File: config.mk
export PLATFORM = asap7
export DESIGN_NAME = util_cpack2_timestamp_flat
export DESIGN_NICKNAME = d
export VERILOG_FILES = /design/src/rtl/util_cpack2_timestamp_pkg.sv /design/src/rtl/util_cpack2_timestamp_if.sv /design/src/rtl/util_cpack2_timestamp_fifo.sv /design/src/rtl/util_cpack2_timestamp.sv /design/src/flat_wrapper.sv
export SDC_FILE = /design/constraint.sdc
export NUM_CORES = 2
export LEC_CHECK = 0
export BUFFER_PORTS_ARGS = -buffer_cell BUFx3_ASAP7_75t_R
export CAP_MARGIN = 20
export CORE_ASPECT_RATIO = 0.5
export CORE_MARGIN = 1
export CORE_UTILIZATION = 55
export CORNER = BC
export DETAILED_ROUTE_END_ITERATION = 12
export PLACE_DENSITY = 0.81
export REMOVE_ABC_BUFFERS = 1
export SETUP_SLACK_MARGIN = 15.0
export SLEW_MARGIN = 20
export SYNTH_ARGS = -nofsm -noshare
export SYNTH_HDL_FRONTEND = slang
export SYNTH_SLANG_ARGS = --single-unit
File: constraint.sdc
# times in ps, capacitances in fF
create_clock -name adc_clk -period 727 [get_ports adc_clk]
set_input_delay 218.1 -clock adc_clk [delete_from_list [all_inputs] [get_ports adc_clk]]
set_output_delay 218.1 -clock adc_clk [all_outputs]
set_load 3 [all_outputs]
File: src/rtl/util_cpack2_timestamp_pkg.sv
// util_cpack2_timestamp_pkg: shared widths and the FIFO write-kind encoding
package util_cpack2_timestamp_pkg;
  localparam int TS_WIDTH = 64;
  localparam int DATA_WIDTH = 64;
  typedef enum logic [1:0] {NONE, SINGLE, PAIR} wr_kind_e;
endpackage

File: src/rtl/util_cpack2_timestamp_if.sv
// util_cpack2_timestamp_if: output stream to the DMA (m_axis_valid/ready/data)
interface util_cpack2_timestamp_if;
  import util_cpack2_timestamp_pkg::*;
  logic m_axis_valid;
  logic m_axis_ready;
  logic [DATA_WIDTH-1:0] m_axis_data;
  modport master(output m_axis_valid, output m_axis_data, input m_axis_ready);
  modport slave(input m_axis_valid, input m_axis_data, output m_axis_ready);
endinterface

File: src/rtl/util_cpack2_timestamp_fifo.sv
// util_cpack2_timestamp_fifo: FWFT buffer writing one or two words per cycle
// Ports: clk/rst, flush (empties), wr_kind + wr_data0/1 (write, data0 first),
// rd_en (pop), rd_valid/rd_data (head word, 0 when empty), full, free (space).
module util_cpack2_timestamp_fifo
  import util_cpack2_timestamp_pkg::*;
#(
  parameter int DEPTH = 16,
  localparam int AW = $clog2(DEPTH)
) (
  input  logic                  clk,
  input  logic                  rst,
  input  logic                  flush,
  input  wr_kind_e              wr_kind,
  input  logic [DATA_WIDTH-1:0] wr_data0,
  input  logic [DATA_WIDTH-1:0] wr_data1,
  input  logic                  rd_en,
  output logic                  rd_valid,
  output logic [DATA_WIDTH-1:0] rd_data,
  output logic                  full,
  output logic [AW:0]           free
);
  logic [DATA_WIDTH-1:0] mem [DEPTH];
  logic [AW:0] wr_ptr, rd_ptr, count;
  logic empty;
  always_comb begin
    count = wr_ptr - rd_ptr;
    free = (AW+1)'(DEPTH) - count;
    empty = wr_ptr == rd_ptr;
    full = count == (AW+1)'(DEPTH);
    rd_valid = !empty;
    rd_data = empty ? '0 : mem[rd_ptr[AW-1:0]];
  end
  always_ff @(posedge clk or posedge rst) begin
    if (rst) begin
      wr_ptr <= '0;
      rd_ptr <= '0;
    end else if (flush) begin
      wr_ptr <= '0;
      rd_ptr <= '0;
    end else begin
      if (wr_kind != NONE) wr_ptr <= wr_ptr + (wr_kind == PAIR ? (AW+1)'(2) : (AW+1)'(1));
      if (rd_en && !empty) rd_ptr <= rd_ptr + (AW+1)'(1);
    end
  end
  always_ff @(posedge clk) begin
    if (!flush && wr_kind != NONE) begin
      mem[wr_ptr[AW-1:0]] <= wr_data0;
      if (wr_kind == PAIR) mem[wr_ptr[AW-1:0] + AW'(1)] <= wr_data1;
    end
  end
endmodule

File: src/rtl/util_cpack2_timestamp.sv
// util_cpack2_timestamp: inserts a timestamp word before each block of ADC words
// Ports: adc_clk, reset (async, active-high), timestamp, timestamp_every
// (0 = no insertion), dma_xfer_req, fifo_wr_en/fifo_wr_data (no backpressure),
// fifo_wr_overflow (pulse per dropped write), m_axis (master stream).
// Option UTIL_CPACK2_TIMESTAMP_DROP_CNT_EN adds drop_count (saturating drops).
module util_cpack2_timestamp
  import util_cpack2_timestamp_pkg::*;
#(
  parameter int NUM_OF_CHANNELS = 4,
  parameter int SAMPLE_DATA_WIDTH = 16,
  parameter int SAMPLES_PER_CHANNEL = 1,
  parameter int FIFO_DEPTH = 16
) (
  input  logic          adc_clk,
  input  logic          reset,
  input  logic [TS_WIDTH-1:0] timestamp,
  input  logic [31:0]   timestamp_every,
  input  logic          dma_xfer_req,
  input  logic          fifo_wr_en,
  input  logic [NUM_OF_CHANNELS*SAMPLE_DATA_WIDTH*SAMPLES_PER_CHANNEL-1:0] fifo_wr_data,
  output logic          fifo_wr_overflow,
  util_cpack2_timestamp_if.master m_axis
`ifdef UTIL_CPACK2_TIMESTAMP_DROP_CNT_EN
  , output logic [31:0] drop_count
`endif
);
  localparam int AW = $clog2(FIFO_DEPTH);
  logic [31:0] cnt, every_q;
  logic [DATA_WIDTH-1:0] word;
  logic full, rd, ok, drop;
  logic [AW:0] free, free_after;
  wr_kind_e kind, push;
  assign word = fifo_wr_data;
  always_comb begin
    rd = m_axis.m_axis_valid && m_axis.m_axis_ready;
    kind = !(fifo_wr_en && dma_xfer_req) ? NONE : (cnt == '0 && timestamp_every != '0) ? PAIR : SINGLE;
    // space freed by this cycle's read is usable by this cycle's write
    free_after = free + {{AW{1'b0}}, rd};
    ok = kind == PAIR ? free_after >= (AW+1)'(2) : (!full || rd);
    push = ok ? kind : NONE;
    drop = kind != NONE && !ok;
  end
  always_ff @(posedge adc_clk or posedge reset) begin
    if (reset) begin
      cnt <= '0;
      every_q <= '0;
      fifo_wr_overflow <= 1'b0;
    end else begin
      fifo_wr_overflow <= drop;
      // a drop restarts the block so the next timestamp matches its data
      if (!dma_xfer_req || drop) cnt <= '0;
      else if (push != NONE) begin
        if (cnt == '0) begin
          every_q <= timestamp_every;
          cnt <= timestamp_every > 32'd1 ? 32'd1 : 32'd0;
        end else cnt <= (cnt + 32'd1 == every_q) ? '0 : cnt + 32'd1;
      end
    end
  end
  util_cpack2_timestamp_fifo #(.DEPTH(FIFO_DEPTH)) u_fifo (
    .clk(adc_clk),
    .rst(reset),
    .flush(!dma_xfer_req),
    .wr_kind(push),
    .wr_data0(push == PAIR ? timestamp : word),
    .wr_data1(word),
    .rd_en(m_axis.m_axis_ready),
    .rd_valid(m_axis.m_axis_valid),
    .rd_data(m_axis.m_axis_data),
    .full(full),
    .free(free)
  );
`ifdef UTIL_CPACK2_TIMESTAMP_DROP_CNT_EN
  logic dma_q;
  always_ff @(posedge adc_clk or posedge reset) begin
    if (reset) begin
      dma_q <= 1'b0;
      drop_count <= '0;
    end else begin
      dma_q <= dma_xfer_req;
      if (dma_xfer_req && !dma_q) drop_count <= '0;
      else if (drop && drop_count != '1) drop_count <= drop_count + 32'd1;
    end
  end
`endif
endmodule

File: src/flat_wrapper.sv
// flat-port wrapper written by rule: the top's interface ports become plain ports
module util_cpack2_timestamp_flat import util_cpack2_timestamp_pkg::*;
#(
  parameter int NUM_OF_CHANNELS = 4,
  parameter int SAMPLE_DATA_WIDTH = 16,
  parameter int SAMPLES_PER_CHANNEL = 1,
  parameter int FIFO_DEPTH = 16
)
  (adc_clk, reset, timestamp, timestamp_every, dma_xfer_req, fifo_wr_en, fifo_wr_data, fifo_wr_overflow, m_axis_m_axis_valid, m_axis_m_axis_data, m_axis_m_axis_ready);
  util_cpack2_timestamp_if m_axis_i ();
  input  logic adc_clk;
  input  logic reset;
  input  logic [TS_WIDTH-1:0] timestamp;
  input  logic [31:0] timestamp_every;
  input  logic dma_xfer_req;
  input  logic fifo_wr_en;
  input  logic [NUM_OF_CHANNELS*SAMPLE_DATA_WIDTH*SAMPLES_PER_CHANNEL-1:0] fifo_wr_data;
  output logic fifo_wr_overflow;
  output wire logic [$bits(m_axis_i.m_axis_valid)-1:0] m_axis_m_axis_valid;
  output wire logic [$bits(m_axis_i.m_axis_data)-1:0] m_axis_m_axis_data;
  input wire logic [$bits(m_axis_i.m_axis_ready)-1:0] m_axis_m_axis_ready;
  assign m_axis_m_axis_valid = m_axis_i.m_axis_valid;
  assign m_axis_m_axis_data = m_axis_i.m_axis_data;
  assign m_axis_i.m_axis_ready = m_axis_m_axis_ready;
  util_cpack2_timestamp #(.NUM_OF_CHANNELS(NUM_OF_CHANNELS), .SAMPLE_DATA_WIDTH(SAMPLE_DATA_WIDTH), .SAMPLES_PER_CHANNEL(SAMPLES_PER_CHANNEL), .FIFO_DEPTH(FIFO_DEPTH)) u_core (.adc_clk(adc_clk), .reset(reset), .timestamp(timestamp), .timestamp_every(timestamp_every), .dma_xfer_req(dma_xfer_req), .fifo_wr_en(fifo_wr_en), .fifo_wr_data(fifo_wr_data), .fifo_wr_overflow(fifo_wr_overflow), .m_axis(m_axis_i));
endmodule
# ---- Word-level counts from Yosys, hierarchy flattened
# Memories as Yosys holds them, arrays and structs flattened.
# Cells that the tools add are included.
dict set report totals {
  word_cells 61
  mem_count 1
  ff_bits 75
  latchBits 0
  rom_bits 0
  mem_bits_rw 1024
  input_bits 165
}
dict set report op_classes {
  bitwise 1
  n_reduce_logical 17
  n_addsub 7
  n_eq_ne 7
  multipliers 0
  n_div 0
  muxes 21
  order_cmp 2
  shift 0
}
# memory depth width read_ports rd_ports_with_merged_regs wr line
set memory_table {}
lappend memory_table {u_core.u_fifo.mem 16 64 1 0 2 util_cpack2_timestamp_fifo.sv:22} ;# logic [DATA_WIDTH-1:0] mem [DEPTH];
# op n
set ops {}
lappend ops {{$mux W32} 4}
lappend ops {{$mux W64} 2}
lappend ops {{$add A32 B1 Y32 const B} 1}
lappend ops {{$eq A32 B32 Y1} 1}
lappend ops {{$gt A32 B1 Y1 const B} 1}
lappend ops {{$logic_not A32 Y1} 1}
lappend ops {{$reduce_bool A32 Y1} 1}
lappend ops {{$mux W5} 4}
lappend ops {{$mux W2} 4}
lappend ops {{$mux W1} 7}
lappend ops {{$reduce_bool A2 Y1} 3}
lappend ops {{$add A5 B1 Y5} 1}
lappend ops {{$add A5 B1 Y5 const B} 1}
lappend ops {{$add A5 B2 Y5} 1}
lappend ops {{$eq A5 B5 Y1} 1}
lappend ops {{$eq A5 B5 Y1 const B} 1}
lappend ops {{$ge A5 B2 Y1 const B} 1}
lappend ops {{$logic_and A1 B1 Y1} 5}
lappend ops {{$sub A5 B5 Y5} 1}
lappend ops {{$sub A5 B5 Y5 const A} 1}
lappend ops {{$add A4 B1 Y4 const B} 1}
lappend ops {{$eq A2 B2 Y1 const B} 2}
lappend ops {{$logic_not A1 Y1} 4}
lappend ops {{$ne A2 B1 Y1 const B} 2}
lappend ops {{other kinds (3)} 4}

# ---- Logic depth before layout (Yosys ltp)
dict set report depth {
  ltp_word 12
  mapped_depth 19
}

# ---- Hierarchy
# Synthesis repeated with hierarchy kept, for this count alone.
dict set report hier_totals {
  cells_unflattened 7953
  area_unflattened_um2 962.295
}
# module cells_per_inst area_each_um2 n_inst
set by_module_without_submodules {}
lappend by_module_without_submodules {util_cpack2_timestamp_fifo 7291 879.116 1}
lappend by_module_without_submodules {util_cpack2_timestamp 662 83.179 1}

# ---- Least setup slack after synthesis
# No wires, ideal clock.
dict set report synth_path {
  kind {reg2out}
  start {register u_core.u_fifo.rd_ptr[1]}
  end {output port m_axis_m_axis_data[54]}
  setup_slack_ps 129.2
  n_path_buf 6
  required_time_ps 508.9
  stages_incl_launch_ff 13
  arrival_time_ps 379.7
  path_cell_list {DFFASRHQNx1 > BUFx2 > INVx1 > BUFx2 > BUFx2 > BUFx2 > FAx1 > FAx1 > NAND3x1 > OR3x1 > BUFx2 > BUFx2 > OA21x2}
}
dict set report synth_between {
  elab_chain_len 2
  elab_cells_between_ends 3
}
# item line
set synth_lines {}
lappend synth_lines {{start: declaration} util_cpack2_timestamp_fifo.sv:23} ;# logic [AW:0] wr_ptr, rd_ptr, count;
lappend synth_lines {{start signal: assignment} util_cpack2_timestamp_fifo.sv:42} ;# if (rd_en && !empty) rd_ptr <= rd_ptr + (AW+1)'(1);
lappend synth_lines {{$mem_v2 Z16 W64 / $eq A5 B5 Y1 (equally long branches)} n/a}
lappend synth_lines {{$mux W64 (*)} util_cpack2_timestamp_fifo.sv:31} ;# rd_data = empty ? '0 : mem[rd_ptr[AW-1:0]];
lappend synth_lines {{end: declaration} flat_wrapper.sv:20} ;# output wire logic [$bits(m_axis_i.m_axis_data)-1:0] m_axis_m_axis_data;
# Every way passes the cells marked *; elsewhere a longest branch is shown, timed or not.

# ---- Worst setup path after layout
dict set report layout_path {
  start {register u_core.u_fifo.rd_ptr[0]}
  end {output port m_axis_m_axis_data[46]}
}
# Same word-level chain as after synthesis.

==> impl_metrics.env <==
export IMPL_wl_per_cell_um=3.227
export IMPL_fin_ws_ps=-5.223
export IMPL_maxSlewHeadroom_pct=17.95
export IMPL_portBuffers=230
export IMPL_diodes=0
export IMPL_fin_crit_ps=732.2
export IMPL_routed_wl_um=27230
export IMPL_p_leak_nw=811.9
export IMPL_multi_input_area_um2=709.0
export IMPL_die_y_um=33.74
export IMPL_first_iter_violations=1279
export IMPL_vias=76440
export IMPL_hold_end="u_core.cnt[31]$_DFFE_PP0P_"
export IMPL_clock_skew_ps=10.75
export IMPL_coreArea_um2=2004
export IMPL_die_area_um2=2210
export IMPL_synth_cell_types=46
export IMPL_p_sw_share_pct=33.55
export IMPL_rr_worst_depth=14
export IMPL_path_class="reg2out"
export IMPL_gp_congestion=0.5849
export IMPL_areaGrowthSynthToFinish_pct=2.373
export IMPL_nFillCells=9223
export IMPL_dp_cells=8326
export IMPL_grt_max_degree=135
export IMPL_cts_root_buf="BUFx16f"
export IMPL_via_per_inst=9.057
export IMPL_regToRegSetupSlack_ps=136
export IMPL_p_switching_mw=3.371
export IMPL_ys_seq_area_share_pct=29.51
export IMPL_crit_required_ps=509
export IMPL_power_internal_mw=6.675
export IMPL_regToRegEndpoint="u_core.u_fifo.mem[5][2]$_DFFE_PP_"
export IMPL_antenna_left=0
export IMPL_max_vdd_ir_drop_mv=4.681
export IMPL_cts_sinks=1099
export IMPL_rows=117
export IMPL_grt_overflow_total=0
export IMPL_syn_area_per_cell_um2=0.1326
export IMPL_violations="setup timing"
export IMPL_die_width_um=65.49
export IMPL_fmax_mhz=1366
export IMPL_async_reset_ff_share_pct=6.824
export IMPL_cts_htree_levels=2
export IMPL_outcome="finished with violations"
export IMPL_yosysWarningCount=1
export IMPL_worst_pin_slew_ps=262.6
export IMPL_start_util_pct=55.30
export IMPL_end_kind="primary output"
export IMPL_cts_tree="done"
export IMPL_fin_crit_sh_pct=100.7
export IMPL_grt_pass1_vias=67390
export IMPL_clock_latency_ps=82
export IMPL_ios=231
export IMPL_drv_slew=0
export IMPL_nNetsFinal=8211
export IMPL_timing_rr_start="u_core.u_fifo.rd_ptr[0]$_DFFE_PP0P_"
export IMPL_clk_pin_slew_worst_paths_ps=20
export IMPL_grt_usage_pct=14.24
export IMPL_dr_pass1_iters=6
export IMPL_drc=0
export IMPL_postCtsHoldBufs=0
export IMPL_netlist_area_um2=1108
export IMPL_power_density_nw_per_um2=8854
export IMPL_detailed_place_hpwl_um=16770
export IMPL_path_max_fanout=82
export IMPL_drive_gt1_share_pct=54.75
export IMPL_hold_viol_final=0
export IMPL_holdCritStartpoint="u_core.cnt[31]$_DFFE_PP0P_"
export IMPL_maxCapViolCount=0
export IMPL_p_comb_share_pct=44.8
export IMPL_cts_max_path_buffers=3
export IMPL_setup_viol=6
export IMPL_crit_arrival_ps=514
export IMPL_p_clk_share_pct=20.5
export IMPL_synthFlopType="DFFHQNx1"
export IMPL_cp_start_kind="register"
export IMPL_synth_seq_cells=1099
export IMPL_register_area_um2=327.0
export IMPL_p_seq_share_pct=34.7
export IMPL_grt_setup_unrepaired="no"
export IMPL_min_path_type="reg2reg"
export IMPL_hold_depth=1
export IMPL_syn_inst=8357
export IMPL_layoutNonFillerInstCount=8440
export IMPL_grt_pass1_wl_um=39790
export IMPL_setup_tns_ps=-14.43
export IMPL_cts_made_buffers=53
cells in the mapped netlist (4+ instances only):
cell type / n / area (um2)
AND2x2: 1309 / 114.5
AND3x1: 173 / 15.13
AND4x1: 11 / 1.123
AND5x1: 4 / 0.4666
AO21x1: 446 / 39.02
AO22x1: 36 / 4.724
AO31x2: 963 / 224.6
AO32x1: 18 / 2.100
AOI21x1: 4 / 0.4666
BUFx2: 821 / 59.85
BUFx3: 18 / 1.575
BUFx4: 4 / 0.4082
BUFx4f: 5 / 0.5832
DFFASRHQNx1: 75 / 28.43
DFFHQNx1: 1024 / 298.6
INVx1: 242 / 10.59
NAND2x1: 1199 / 104.9
NOR2x1: 27 / 2.362
NOR3x1: 6 / 0.9623
OA211x2: 265 / 30.91
OA21x2: 263 / 26.84
OA22x2: 29 / 4.228
OAI21x1: 200 / 23.33
OAI22x1: 4 / 0.5832
OR2x2: 975 / 85.29
OR3x1: 110 / 9.623
OR4x1: 38 / 3.878
OR5x1: 14 / 1.633
XNOR2x2: 37 / 5.934
XOR2x2: 11 / 1.764
power by group through the flow:
stage	Combinational, mW	Sequential (mW)	Clock, mW
floorplan	3.22	3.59	0
global placement	4.39	3.56	0
finish	4.50	3.49	2.06
CTS	4.44	3.49	2.05
global route	4.63	3.51	2.11
detailed placement	4.43	3.55	0
cells by family (layout without fill, tap and decap cells):
logic type	Yosys count	after routing	share of synthesized area, %
and+or+nand+nor	3870	3870	30.72
AOI/OAI and AO/OA	2240	2240	32.38
DFF	1099	1099	29.51
buffers and inverters	1095	751	6.642
xor gates and xnor gates	48	48	0.6946
adders and majority gates	4	4	0.06051
other	1	75	0.003946
flip-flops by register name, indices dropped and copies added, names as in the netlist:
signal	count
u_core.u_fifo.rd_ptr	5
u_core.u_fifo.wr_ptr	5
u_core.fifo_wr_overflow	1
u_core.every_q	32
u_core.cnt	32
u_core.u_fifo.mem	1024
critical path, cell delays in order (launching register included):
cell and delay (ps):
DFFASRHQNx1 51, BUFx6f 32, BUFx12f 35, BUFx16f 37, AND2x2 47, AO21x1 16
OA21x2 18, OAI21x1 6, AND3x1 26, OA21x2 18, BUFx3 14
what timing repair did:
action,in CTS,in global routing
setup endpoints to repair,30,18
gates resized for setup,0,6
pin swaps,1,0
setup buffers,2,0
placed cells by master, fill, tap and decap left out, types with 11 or more instances in the layout:
master,Yosys,final
NAND2x1,1199,1198
OAI21x1,200,200
OR4x1,38,27
BUFx24,0,54
BUFx6f,3,63
BUFx2,821,12
OA22x2,29,29
INVx1,242,237
DFFHQNx1,1024,1024
AO21x1,446,446
XOR2x2,11,11
OR3x4,0,19
TIEHIx1,1,75
AO32x1,18,18
AND2x2,1309,1309
AND4x1,11,11
OR4x2,1,12
BUFx16f,0,17
NOR2x1,27,27
OR5x1,14,13
BUFx3,18,330
OA21x2,263,263
AND3x2,0,16
OR2x2,975,975
OR3x1,110,91
AND3x1,173,157
OA211x2,265,265
XNOR2x2,37,37
AO22x1,36,36
DFFASRHQNx1,75,75
AO31x2,963,963
layer usage:
metal	GRT usage [%]	vias to the layer above	routed length, um	share of wire [%]
M4	2.444	570	3482	13
M5	2.218	6	703	2.6
M7	0.02499	-	7	0.026
M1	-	27350	-	-
M2	35.22	42620	9929	36
M6	0.02217	4	6	0.022
M3	29.28	5889	13100	48
worst max-delay path by stage:
stage	start	end	slack [ps]
after global routing	u_core.u_fifo.rd_ptr[0]$_DFFE_PP0P_	m_axis_m_axis_data[17]	16
final	u_core.u_fifo.rd_ptr[0]$_DFFE_PP0P_	m_axis_m_axis_data[46]	-5
after CTS	u_core.u_fifo.rd_ptr[0]$_DFFE_PP0P_	m_axis_m_axis_data[11]	16
after global placement	u_core.u_fifo.rd_ptr[0]$_DFFE_PP0P_	m_axis_m_axis_data[11]	105
after detailed placement	u_core.u_fifo.rd_ptr[0]$_DFFE_PP0P_	m_axis_m_axis_data[11]	99
after floorplan	u_core.u_fifo.rd_ptr[0]$_DFFE_PP0P_	u_core.u_fifo.mem[0][0]$_DFFE_PP_	-4635
final cells by class:
cell class,count,area share [%]
Clock buffer,87,2.534
Clock inverter,11,0.1940
Inverter,243,0.9470
Multi-Input combinational cell,6162,62.48
Sequential cell,1099,28.82
Tap cell,353,0.9072
Tie cell,75,0.2891
Timing Repair Buffer,410,3.824
per-stage QoR:
stage / setup slack [ps] / hold slack (ps) / instance area, um2 / total power, mW / util, %
detailed placement: 98.53 / 47.28 / 1099 / 7.981 / 54.83
finish: -5.223 / 47.46 / 1135 / 10.05 / 56.61
global route: 15.83 / 49.74 / 1135 / 10.25 / 56.61
global placement: 105.4 / 46.87 / 1099 / 7.954 / 54.83
floorplan: -4635 / 43.93 / 1049 / 6.812 / -
CTS: 15.58 / 47.84 / 1130 / 9.982 / 56.38
Note: power is estimated with default switching activity, not from simulation.
